File: src/rtl/bc_pkg.sv
// Shared constants for the block checker: error codes, keyword table, block and event types.
// Keywords fork/join are part of the active table only when BC_FORK_JOIN_EN is defined.
package bc_pkg;

  localparam logic [1:0] BC_ERR_NONE      = 2'd0;
  localparam logic [1:0] BC_ERR_UNDERFLOW = 2'd1;
  localparam logic [1:0] BC_ERR_MISMATCH  = 2'd2;
  localparam logic [1:0] BC_ERR_OVERFLOW  = 2'd3;

  typedef enum logic {
    BC_T_BEGIN = 1'b0,
    BC_T_FORK  = 1'b1
  } bc_type_e;

  typedef enum logic [1:0] {
    BC_EV_NONE  = 2'd0,
    BC_EV_OPEN  = 2'd1,
    BC_EV_CLOSE = 2'd2
  } bc_event_e;

  // Keyword text is right-aligned: the first character sits in the highest used byte.
  localparam int BC_KW_MAX = 4;
  localparam logic [39:0] BC_KW_TEXT [BC_KW_MAX] = '{
    "begin", {16'd0, "end"}, {8'd0, "fork"}, {8'd0, "join"}
  };
  localparam int        BC_KW_LEN  [BC_KW_MAX] = '{5, 3, 4, 4};
  localparam bc_event_e BC_KW_EV   [BC_KW_MAX] = '{BC_EV_OPEN, BC_EV_CLOSE, BC_EV_OPEN, BC_EV_CLOSE};
  localparam bc_type_e  BC_KW_TYPE [BC_KW_MAX] = '{BC_T_BEGIN, BC_T_BEGIN, BC_T_FORK, BC_T_FORK};

`ifdef BC_FORK_JOIN_EN
  localparam int BC_NUM_KW = 4;
`else
  localparam int BC_NUM_KW = 2;
`endif

  function automatic logic [7:0] bc_kw_byte(input int kw, input logic [2:0] idx);
    logic [39:0] text;
    int          len;
    text = BC_KW_TEXT[kw];
    len  = BC_KW_LEN[kw];
    if (int'(idx) >= len) return 8'h00;
    return text[8*(len-1-int'(idx)) +: 8];
  endfunction

endpackage

File: src/rtl/bc_word_matcher.sv
// Splits the byte stream into space-delimited words and flags keyword hits on the delimiter cycle.
// Event outputs are combinational from the delimiter byte; ev_type exists only with BC_FORK_JOIN_EN.
module bc_word_matcher
  import bc_pkg::*;
(
  input  logic       clk,
  input  logic       reset,
  input  logic [7:0] in,
  input  logic       in_valid,
  output logic       ev_valid,
`ifdef BC_FORK_JOIN_EN
  output bc_type_e   ev_type,
`endif
  output bc_event_e  ev_kind
);

  logic [2:0]           len_reg;
  logic [BC_NUM_KW-1:0] match_reg;
  logic [BC_NUM_KW-1:0] char_hit;
  logic [BC_NUM_KW-1:0] fire;
  logic [7:0]           char_lc;
  logic                 is_space;

  assign is_space = (in == 8'h20);
  assign char_lc  = (in >= 8'h41 && in <= 8'h5A) ? (in + 8'h20) : in;

  for (genvar gi = 0; gi < BC_NUM_KW; gi++) begin : g_kw
    assign char_hit[gi] = (len_reg < 3'(BC_KW_LEN[gi])) && (char_lc == bc_kw_byte(gi, len_reg));
    assign fire[gi]     = in_valid && is_space && match_reg[gi] && (len_reg == 3'(BC_KW_LEN[gi]));
  end

  always_ff @(posedge clk) begin
    if (reset) begin
      len_reg   <= 3'd0;
      match_reg <= '1;
    end else if (in_valid) begin
      if (is_space) begin
        len_reg   <= 3'd0;
        match_reg <= '1;
      end else begin
        len_reg   <= (len_reg == 3'd7) ? 3'd7 : len_reg + 3'd1;
        match_reg <= match_reg & char_hit;
      end
    end
  end

  // Keyword texts are distinct, so at most one bit of fire is ever set.
  always_comb begin
    ev_valid = 1'b0;
    ev_kind  = BC_EV_NONE;
`ifdef BC_FORK_JOIN_EN
    ev_type  = BC_T_BEGIN;
`endif
    for (int k = 0; k < BC_NUM_KW; k++) begin
      if (fire[k]) begin
        ev_valid = 1'b1;
        ev_kind  = BC_KW_EV[k];
`ifdef BC_FORK_JOIN_EN
        ev_type  = BC_KW_TYPE[k];
`endif
      end
    end
  end

endmodule

File: src/rtl/block_checker_stack.sv
// Structural lint stage: tracks begin/end (and fork/join with BC_FORK_JOIN_EN) nesting on a
// bounded type stack and reports balance, depth and the first structural fault.
module block_checker_stack
  import bc_pkg::*;
#(
  parameter int MAX_DEPTH = 8,
  parameter int DEPTH_W   = $clog2(MAX_DEPTH + 1)
) (
  input  logic               clk,
  input  logic               reset,
  input  logic [7:0]         in,
  input  logic               in_valid,
  output logic               result,
  output logic [DEPTH_W-1:0] depth,
  output logic               error,
  output logic [1:0]         err_code
);

  typedef enum logic [1:0] {IDLE_BAL, OPEN, ERR} state_e;

  state_e             state_reg, state_next;
  logic [DEPTH_W-1:0] depth_reg, depth_next;
  logic [1:0]         err_code_reg, err_code_next;
  logic               result_reg, error_reg;
  logic               push;
  logic               ev_valid;
  bc_event_e          ev_kind;

`ifdef BC_FORK_JOIN_EN
  localparam int IDX_W = $clog2(MAX_DEPTH);
  bc_type_e   ev_type;
  bc_type_e   stack_reg [MAX_DEPTH];
  logic [IDX_W-1:0] top_idx;
  assign top_idx = IDX_W'(depth_reg - 1'b1);
`endif

  bc_word_matcher u_matcher (
    .clk      (clk),
    .reset    (reset),
    .in       (in),
    .in_valid (in_valid),
    .ev_valid (ev_valid),
`ifdef BC_FORK_JOIN_EN
    .ev_type  (ev_type),
`endif
    .ev_kind  (ev_kind)
  );

  always_comb begin
    state_next    = state_reg;
    depth_next    = depth_reg;
    err_code_next = err_code_reg;
    push          = 1'b0;
    if (state_reg != ERR && ev_valid) begin
      if (ev_kind == BC_EV_OPEN) begin
        if (depth_reg == DEPTH_W'(MAX_DEPTH)) begin
          state_next    = ERR;
          err_code_next = BC_ERR_OVERFLOW;
        end else begin
          push       = 1'b1;
          depth_next = depth_reg + 1'b1;
          state_next = OPEN;
        end
      end else if (ev_kind == BC_EV_CLOSE) begin
        if (depth_reg == '0) begin
          state_next    = ERR;
          err_code_next = BC_ERR_UNDERFLOW;
`ifdef BC_FORK_JOIN_EN
        end else if (stack_reg[top_idx] != ev_type) begin
          state_next    = ERR;
          err_code_next = BC_ERR_MISMATCH;
`endif
        end else begin
          depth_next = depth_reg - 1'b1;
          if (depth_reg == DEPTH_W'(1)) state_next = IDLE_BAL;
        end
      end
    end
  end

  always_ff @(posedge clk) begin
    if (reset) begin
      state_reg    <= IDLE_BAL;
      depth_reg    <= '0;
      err_code_reg <= BC_ERR_NONE;
      result_reg   <= 1'b1;
      error_reg    <= 1'b0;
    end else begin
      state_reg    <= state_next;
      depth_reg    <= depth_next;
      err_code_reg <= err_code_next;
      result_reg   <= (depth_next == '0) && (state_next != ERR);
      error_reg    <= (state_next == ERR);
    end
  end

`ifdef BC_FORK_JOIN_EN
  // Contents are don't-care after reset; only the pointer (depth) is cleared.
  always_ff @(posedge clk) begin
    if (!reset && push) stack_reg[IDX_W'(depth_reg)] <= ev_type;
  end
`else
  logic unused_push;
  assign unused_push = push;
`endif

  assign result   = result_reg;
  assign depth    = depth_reg;
  assign error    = error_reg;
  assign err_code = err_code_reg;

endmodule

File: config.mk
export PLATFORM = ihp-sg13g2
export DESIGN_NAME = block_checker_stack
export DESIGN_NICKNAME = d
export VERILOG_FILES = /design/src/rtl/bc_pkg.sv /design/src/rtl/bc_word_matcher.sv /design/src/rtl/block_checker_stack.sv
export SDC_FILE = /design/constraint.sdc
export NUM_CORES = 1
export LEC_CHECK = 0
export ABC_AREA = 1
export BUFFER_PORTS_ARGS = -buffer_cell sg13g2_buf_4
export CAP_MARGIN = 40
export CELL_PAD_IN_SITES_DETAIL_PLACEMENT = 0
export CELL_PAD_IN_SITES_GLOBAL_PLACEMENT = 1
export CORE_MARGIN = 20
export CORE_UTILIZATION = 40
export CTS_CLUSTER_SIZE = 6
export DETAILED_ROUTE_END_ITERATION = 8
export GPL_TIMING_DRIVEN = 0
export PLACE_DENSITY = 0.82
export SLEW_MARGIN = 10
export SYNTH_ARGS = -nofsm -noshare
export SYNTH_HDL_FRONTEND = slang
export SYNTH_SLANG_ARGS = --single-unit
export TNS_END_PERCENT = 50
File: constraint.sdc
create_clock -name clk -period 1.8 [get_ports clk]
set_input_delay 0.18 -clock clk [delete_from_list [all_inputs] [get_ports clk]]
set_output_delay 0.18 -clock clk [all_outputs]
set_load 0.005 [all_outputs]
After elaboration in Yosys (flattened, before gate mapping). Index checks and enable logic that the tools add are counted.

Add/sub/neg operators: 6. $lt $le $gt $ge: 6. Eq/ne operators: 14. Shifts and indexed selects: 2. Muxes and demuxes: 29. Bitwise gates (word level): 1. Reductions and logical operators: 15.

Operator list (count): $shiftx 40x32->8 const A (2); $mux 8 (5); $mux 2 (12); $mux 4 (5); $eq 8x8->1 (2); $logic_and 1x1->1 (10); $add 8x6->8 const B (1); $eq 8x6->1 const B (1); $ge 8x7->1 const B (1); $le 8x7->1 const B (1); $logic_not 4->1 (2); $eq 3x3->1 const B (2); $mux 3 (2); $mux 1 (5); $add 4x1->4 const B (1); $eq 2x2->1 const B (2); $eq 4x1->1 const B (1); $eq 4x4->1 const B (1); $ne 2x2->1 const B (2); $reduce_and 4->1 (1); $reduce_bool 2->1 (2); $sub 2x3->4 const A (1); $sub 3x3->4 const A (1); $sub 4x1->4 const B (1); other kinds (9) (9).

Flip-flop bits (word level): 15. Input bits: 11. Word-level logic and storage cells: 80.

Depth between registers and ports, before layout. Gate-level depths: netlist (run 1).

Depth after elaboration: 12. Gate-level depth with buffers: 13.

Cells and area by module. From an unflattened synthesis (run 1), not the netlist that was laid out.

Cells, all modules: 171. Area total of the unflattened synthesis: 2117.4 um^2.

By module, submodules not included: block_checker_stack (instances 1, cells each 90, area an instance 1199.3 um^2); bc_word_matcher (instances 1, cells each 81, area an instance 918.1 um^2).

Worst setup path before layout (run 1). OpenSTA, ideal clock, no wires.

Path kind: register to register. Start point: register u_matcher.len_reg[0]. End point: register result_reg (netlist: result). Arrival time: 1019 ps. Path slack: 662 ps. Stages on the path, launching flop included: 11. Period minus slack after synthesis: 1138 ps. Cell sequence: dfrbpq_1 buf_8 nand3_1 nor2b_2 o21ai_1 nor2b_2 nand3_1 nand2_2 nand2_2 nand3_1 nand2_1.

Cells in the longest elaborated chain, start to end: 10. Elaborated cells between the ends (all ways): 20. Classes of those cells: 5 x eq/ne; 10 x mux; 5 x reduce/logical.

Ends and longest elaborated chain: start: declaration (RTL line bc_word_matcher.sv:17) `logic [2:0] len_reg;`; start signal: assignment (RTL line bc_word_matcher.sv:41) `len_reg <= (len_reg == 3'd7) ? 3'd7 : len_reg + 3'd1;`; $eq 3x3->1 (RTL line bc_word_matcher.sv:29) `assign fire[gi] = in_valid && is_space && match_reg[gi] && (len_reg == 3'(BC_KW_LEN[gi]));`; $logic_and 1x1->1 (RTL line bc_word_matcher.sv:29); $mux 1 (RTL line bc_word_matcher.sv:55) `if (fire[k]) begin`; $mux 2 (RTL line bc_word_matcher.sv:55); $eq 2x2->1 (RTL line block_checker_stack.sv:64) `end else if (ev_kind == BC_EV_CLOSE) begin`; $mux 4 or $mux 2 (tied branches) (RTL line block_checker_stack.sv:64); $mux 4 or $mux 2 (tied branches) (RTL line block_checker_stack.sv:55) `if (ev_kind == BC_EV_OPEN) begin`; $mux 4 or $mux 2 (tied branches) (RTL line block_checker_stack.sv:54) `if (state_reg != ERR && ev_valid) begin`; $logic_not 4->1 or $ne 2x2->1 (tied branches) (RTL line block_checker_stack.sv:92) `result_reg <= (depth_next == '0) && (state_next != ERR);`; $logic_and 1x1->1 * (RTL line block_checker_stack.sv:92); end signal: assignment (RTL line block_checker_stack.sv:92); end: declaration (RTL line block_checker_stack.sv:24) `logic result_reg, error_reg;`.

Every way passes the cells marked *; elsewhere a longest branch is shown, timed or not. A chain may end at the register's enable or synchronous reset.

Worst setup path in the final report (run 1). Ends and elaborated chain as after synthesis.

==> results_dict.tcl, run 1 <==
set metrics [dict create \
    ys_warn_count 1 \
    hold_buffers 0 \
    cts_setup_buffers 0 \
    grt_pass1_vias 1126 \
    r2r_setup_slack_ns 0.44 \
    routed_wl_um 3462 \
    cp-startpoint "u_matcher.len_reg[0]$_SDFFE_PP0P_" \
    power_leakage_nw 140.3 \
    cts_root_buf "buf_2" \
    ys.flop_type "dfrbpq_1" \
    layout-drive-gt1-share_pct 17.17 \
    syn_area_um2 1934 \
    cp_cell_sequence "buf_8 -> nand3_1 -> nor2b_2 -> o21ai_1 -> nor2b_2 -> nand3_1 -> nand2_2 -> nand2_2 -> nand3_1 -> nand2_1" \
    finalCritPeriodShare_pct 75.80 \
    yosys_register_bits 15 \
    clock-sinks 15 \
    antenna_found_initial 0 \
    avgSynthCellArea_um2 12.16 \
    synth_area_leaders "dfrbpq_1 (38%), nand2_1 (15%), nor2_1 (9.0%), a21oi_1 (6.6%), nand3_1 (6.1%)" \
    final_cell_mix "nand2_1 (40), nor2_1 (24), inv_1 (18), buf_4 (18)" \
    ios 19 \
    hold_class "input pin to flop" \
    area_growth_pct 21.39 \
    drtPass1Iterations 4 \
    synth_top_area_share_pct 37.99 \
    ctsResizeCount 0 \
    ys_seq_area_share_pct 37.99 \
    grt_max_degree 9 \
    syn_inst 159 \
    critPathTopFamily "simple AND/OR/NAND/NOR gates" \
    r2r_start "u_matcher.len_reg[0]$_SDFFE_PP0P_" \
    first_iter_violations 29 \
    port_buffers 17 \
    taps 0 \
    fp.dieArea_um2 12000 \
    hold_viol_final 0 \
    cts_tree "done" \
    dp_hpwl_um 2886 \
    ir_drop_mv 2.636 \
    finalPower_uw 641.5 \
    yosysTopAreaCell "dfrbpq_1" \
    crit_buf_inv 1 \
    start_util_pct 43.55 \
    worst_clock_skew_ns 0.006373 \
    die_w_um 109.5 \
    status "complete, no violations" \
    gp_congestion 0.5074 \
    worstRegToRegCells 10 \
    criticalPathCategory "flop to flop" \
    avgViaCountPerCell 5.348 \
    track_usage_pct 4.458 \
    fin_nets 210 \
    htree_levels 2 \
    pwr_density_cell_nw_per_um2 273.2 \
    wire_per_inst_um 17.48 \
    crit_slowest_cell "nand3_1" \
    num_vias 1059 \
    drc 0 \
    maxCapViolations 0 \
    rsz0062_at_grt "no" \
    grt-ovfl-total 0 \
    slew_viol_final 0 \
    clk_path_buf_depth 2 \
    final_common_cell "nand2_1" \
    die_h_um 109.5 \
    period_minus_slack_ns 1.364 \
    fill_cells 268 \
    cp.required_ns 1.86 \
    crit_path_end "result$_SDFF_PP1_" \
    tightest_slew_ns 0.2180 \
    rr_endpoint "result$_SDFF_PP1_" \
    start_kind "flop" \
    finalSetupViolCount 0 \
    grt_pass1_wl_um 6084 \
    drv_fanout 0 \
    clock_latency_ns 0.18 \
    max_freq_mhz 732.9 \
    cp.arrival_ns 1.43 \
    cpPeakStageDelay_ns 0.22 \
    path_common_cell "nand3_1" \
    cts_buffers 5 \
    final.setup.tns_ns 0 \
    max_slew_margin_pct 91.31 \
    yosysUniqueCellTypes 24 \
    end_kind "flop" \
    diodes 0 \
    cp.depth 10 \
    crit_fanout 8 \
    ant_nets 0 \
    rows 17 \
    core_um2 4442 \
    clkTransAtPathRegs_ns 0.04 \
    largest_reg_flops 4 \
]
==> metrics by stage <==
step                util, %  instances  hold slack, ns  setup WS [ns]  cell area, um2
floorplan                 -        173          0.2822         0.6615            2036
global placement      51.39        190          0.2893         0.3692            2283
detailed placement    51.72        192          0.2948         0.3063            2297
CTS                   52.86        198          0.1868         0.4263            2348
global route          52.86        198          0.1776         0.2714            2348
finish                52.86        198          0.1859         0.4356            2348
==> power by group <==
group | internal, mW | total, mW | switching, mW
Combinational | 0.0276 | 0.0584 | 0.0308
Clock | 0.0565 | 0.130 | 0.0730
Sequential | 0.451 | 0.454 | 0.00310
==> worst min path at each step <==
| stage | slack (ns) | start | to | depth (start not counted) |
|---|---|---|---|---|
| floorplan | 0.28 | err_code[0]$_SDFFE_PP0P_ | err_code[0]$_SDFFE_PP0P_ | 2 |
| global placement | 0.29 | err_code[0]$_SDFFE_PP0P_ | err_code[0]$_SDFFE_PP0P_ | 2 |
| detailed placement | 0.29 | err_code[0]$_SDFFE_PP0P_ | err_code[0]$_SDFFE_PP0P_ | 2 |
| CTS | 0.19 | reset | result$_SDFF_PP1_ | 3 |
| global route | 0.18 | reset | result$_SDFF_PP1_ | 3 |
| finish | 0.19 | reset | result$_SDFF_PP1_ | 3 |
==> worst min-delay path, cell delays in order <==
cell and delay (ns):
buf_4 0.06, inv_1 0.04, nand2_1 0.05
==> cells in the mapped netlist (2+ instances only) <==
cell type	n
nand2_1	40
nor2_1	24
inv_1	17
dfrbpq_1	15
a21oi_1	14
nand3_1	13
nor3_1	6
o21ai_1	5
nand4_1	3
nor2_2	3
a21o_1	2
nand2_2	2
nand2b_1	2
nor2b_2	2
xnor2_1	2
==> layout make-up <==
cell class | count | area (um2) | share of cell area [%]
buffer | 4 | 54.43 | 2.318
clock buffer | 5 | 45.36 | 1.932
clock inverter | 1 | 5.443 | 0.2318
inverter | 18 | 103.4 | 4.405
multi-input combinational | 121 | 1034 | 44.05
sequential | 15 | 734.8 | 31.30
tie | 15 | 108.9 | 4.637
timing repair buffer | 19 | 261.3 | 11.13
==> cells by family (layout without fill, tap and decap cells) <==
| logic type | count (synthesis) | in the layout | synth area share [%] |
|---|---|---|---|
| other | 1 | 15 | 0.3752 |
| buffers and inverters | 22 | 47 | 8.161 |
| flip-flops | 15 | 15 | 37.99 |
| AO/OA/AOI/OAI | 21 | 21 | 10.23 |
| XOR/XNOR | 3 | 3 | 2.251 |
| AND/OR/NAND/NOR | 97 | 97 | 40.99 |
==> metal layers <==
layer | routed length (um) | up-vias | GRT usage [%]
Metal5 | 1 | - | 0
Metal4 | 97 | 2 | 0
Metal3 | 1732 | 19 | 7.832
Metal2 | 1630 | 456 | 10.29
Metal1 | - | 582 | -
Power figures use the tool's default switching activity.
==> run 2: changes to the inputs <==
Clock period 1.8 ns to 1.3 ns, I/O delays scaled along.
==> run 2 against run 1 <==
  * Sequential power up 38%
  * Cell count up 5.6%
  * Combinational power up 43%
  * Clock skew up 0.0026 ns
  * Global-route usage up 0.068 points
  * Largest power group unchanged
==> results_dict.tcl, run 2 (synthesized netlist as in run 1, its figures left out) <==
set metrics [dict create \
    status "complete, no violations" \
    ios 19 \
    grt_max_degree 9 \
    slew_viol_final 0 \
    finalPower_uw 891.3 \
    wire_per_inst_um 18.00 \
    finalInstanceArea_um2 2489 \
    cts_buffers 5 \
    finalSetupViolCount 0 \
    core_um2 4442 \
    die_h_um 109.5 \
    hold_class "input pin to flop" \
    area_growth_pct 28.71 \
    pwr_density_cell_nw_per_um2 358.0 \
    start_util_pct 43.55 \
    fill_cells 265 \
    finalCoreUtilization_pct 56.05 \
    cp.required_ns 1.36 \
    pwr-share-seq_pct 70.5 \
    gp_congestion 0.5074 \
    ir_drop_mv 3.658 \
    clockPowerShare_pct 20.1 \
    hold_viol_final 0 \
    track_usage_pct 4.526 \
    setup_ws_ns 0.04618 \
    worst_clock_skew_ns 0.009021 \
    fp.dieArea_um2 12000 \
    max_slew_margin_pct 92.71 \
    end_kind "flop" \
    p_sw_uw 148.8 \
    drc 0 \
    rsz0062_at_grt "yes" \
    finalCritPeriodShare_pct 96.45 \
    routed_wl_um 3763 \
    p_comb_share_pct 9.4 \
    drtPass1Iterations 5 \
    clkTransAtPathRegs_ns 0.04 \
    grt_pass1_vias 1143 \
    cts_root_buf "buf_2" \
    taps 0 \
    period_minus_slack_ns 1.254 \
    antenna_found_initial 0 \
    crit_fanout 6 \
    clock-sinks 15 \
    layout-drive-gt1-share_pct 24.40 \
    clock_latency_ns 0.18 \
    hold_buffers 0 \
    criticalPathCategory "flop to flop" \
    dp.cells 192 \
    largest_reg_flops 4 \
    place_area_um2 2297 \
    power_leakage_nw 133.2 \
    swShare_pct 16.70 \
    hold_ws_ns 0.1451 \
    cp.arrival_ns 1.31 \
    grt_pass1_wl_um 6184 \
    num_vias 1118 \
    diodes 0 \
    ant_nets 0 \
    maxCapViolations 0 \
    clk_path_buf_depth 2 \
    final_common_cell "nand2_1" \
    die_w_um 109.5 \
    layoutNonFillerInstCount 209 \
    dp_hpwl_um 2886 \
    drv_fanout 0 \
    post-place-ws_ns -0.1437 \
    tightest_slew_ns 0.1827 \
    htree_levels 2 \
    p_int_uw 742.3 \
    port_buffers 17 \
    final_cell_mix "nand2_1 (35), nor2_1 (19), buf_4 (19)" \
    first_iter_violations 48 \
    max_freq_mhz 797.6 \
    grt-ovfl-total 0 \
    start_kind "flop" \
    avgViaCountPerCell 5.349 \
    final.setup.tns_ns 0 \
    cts_tree "done" \
    rows 17 \
    fin_nets 221 \
]
==> run 2: cell type report <==
type | count | area [um2] | share of cell area (%)
Multi-Input combinational cell | 121 | 1081 | 43.44
Buffer | 4 | 54.43 | 2.187
Clock inverter | 1 | 5.443 | 0.2187
Tie cell | 15 | 108.9 | 4.373
Sequential cell | 15 | 736.6 | 29.59
Clock buffer | 5 | 45.36 | 1.822
Inverter | 18 | 105.2 | 4.227
Timing Repair Buffer | 30 | 352.0 | 14.14
==> run 2: final timing paths <==
| check | endpoint | cells after the start | from | slack (ns) |
|---|---|---|---|---|
| hold reg to reg | err_code[0]$_SDFFE_PP0P_ | 2 | err_code[0]$_SDFFE_PP0P_ | 0.30 |
| setup reg to reg | result$_SDFF_PP1_ | 12 | u_matcher.len_reg[0]$_SDFFE_PP0P_ | 0.05 |
| hold / removal | result$_SDFF_PP1_ | 3 | reset | 0.15 |
| setup / recovery | result$_SDFF_PP1_ | 12 | u_matcher.len_reg[0]$_SDFFE_PP0P_ | 0.05 |
==> run 2: power by group through the flow <==
stage | clock network, mW | logic, mW | registers (mW)
global placement | 0 | 0.0765 | 0.636
detailed placement | 0 | 0.0802 | 0.636
CTS | 0.190 | 0.0814 | 0.628
floorplan | 0 | 0.0514 | 0.636
global route | 0.205 | 0.0952 | 0.628
finish | 0.179 | 0.0836 | 0.628
==> run 2: worst max-delay path, cell delays in order, from the launching register on <==
cell and delay (ns):
dfrbpq_1 0.19, buf_8 0.08, nand2_1 0.06, nor2_2 0.09, buf_2 0.11, o21ai_1 0.09, nor2b_2 0.12, nand2_2 0.08
nand2_2 0.04, nand2_2 0.05, nor2_2 0.07, nand3_1 0.11, nand2_1 0.05
==> run 2: repair_timing <==
item	in CTS	in global routing
endpoints found under the setup margin	3	3
setup buffers	6	5
gates resized for setup	1	14
pin swaps	3	8
==> run 2: per-layer routing <==
metal,track usage (%),up-vias,routed length (um)
Metal1,-,604,-
Metal2,10.60,478,1838
Metal3,7.832,33,1765
Metal4,0,3,142
Metal5,0,-,16
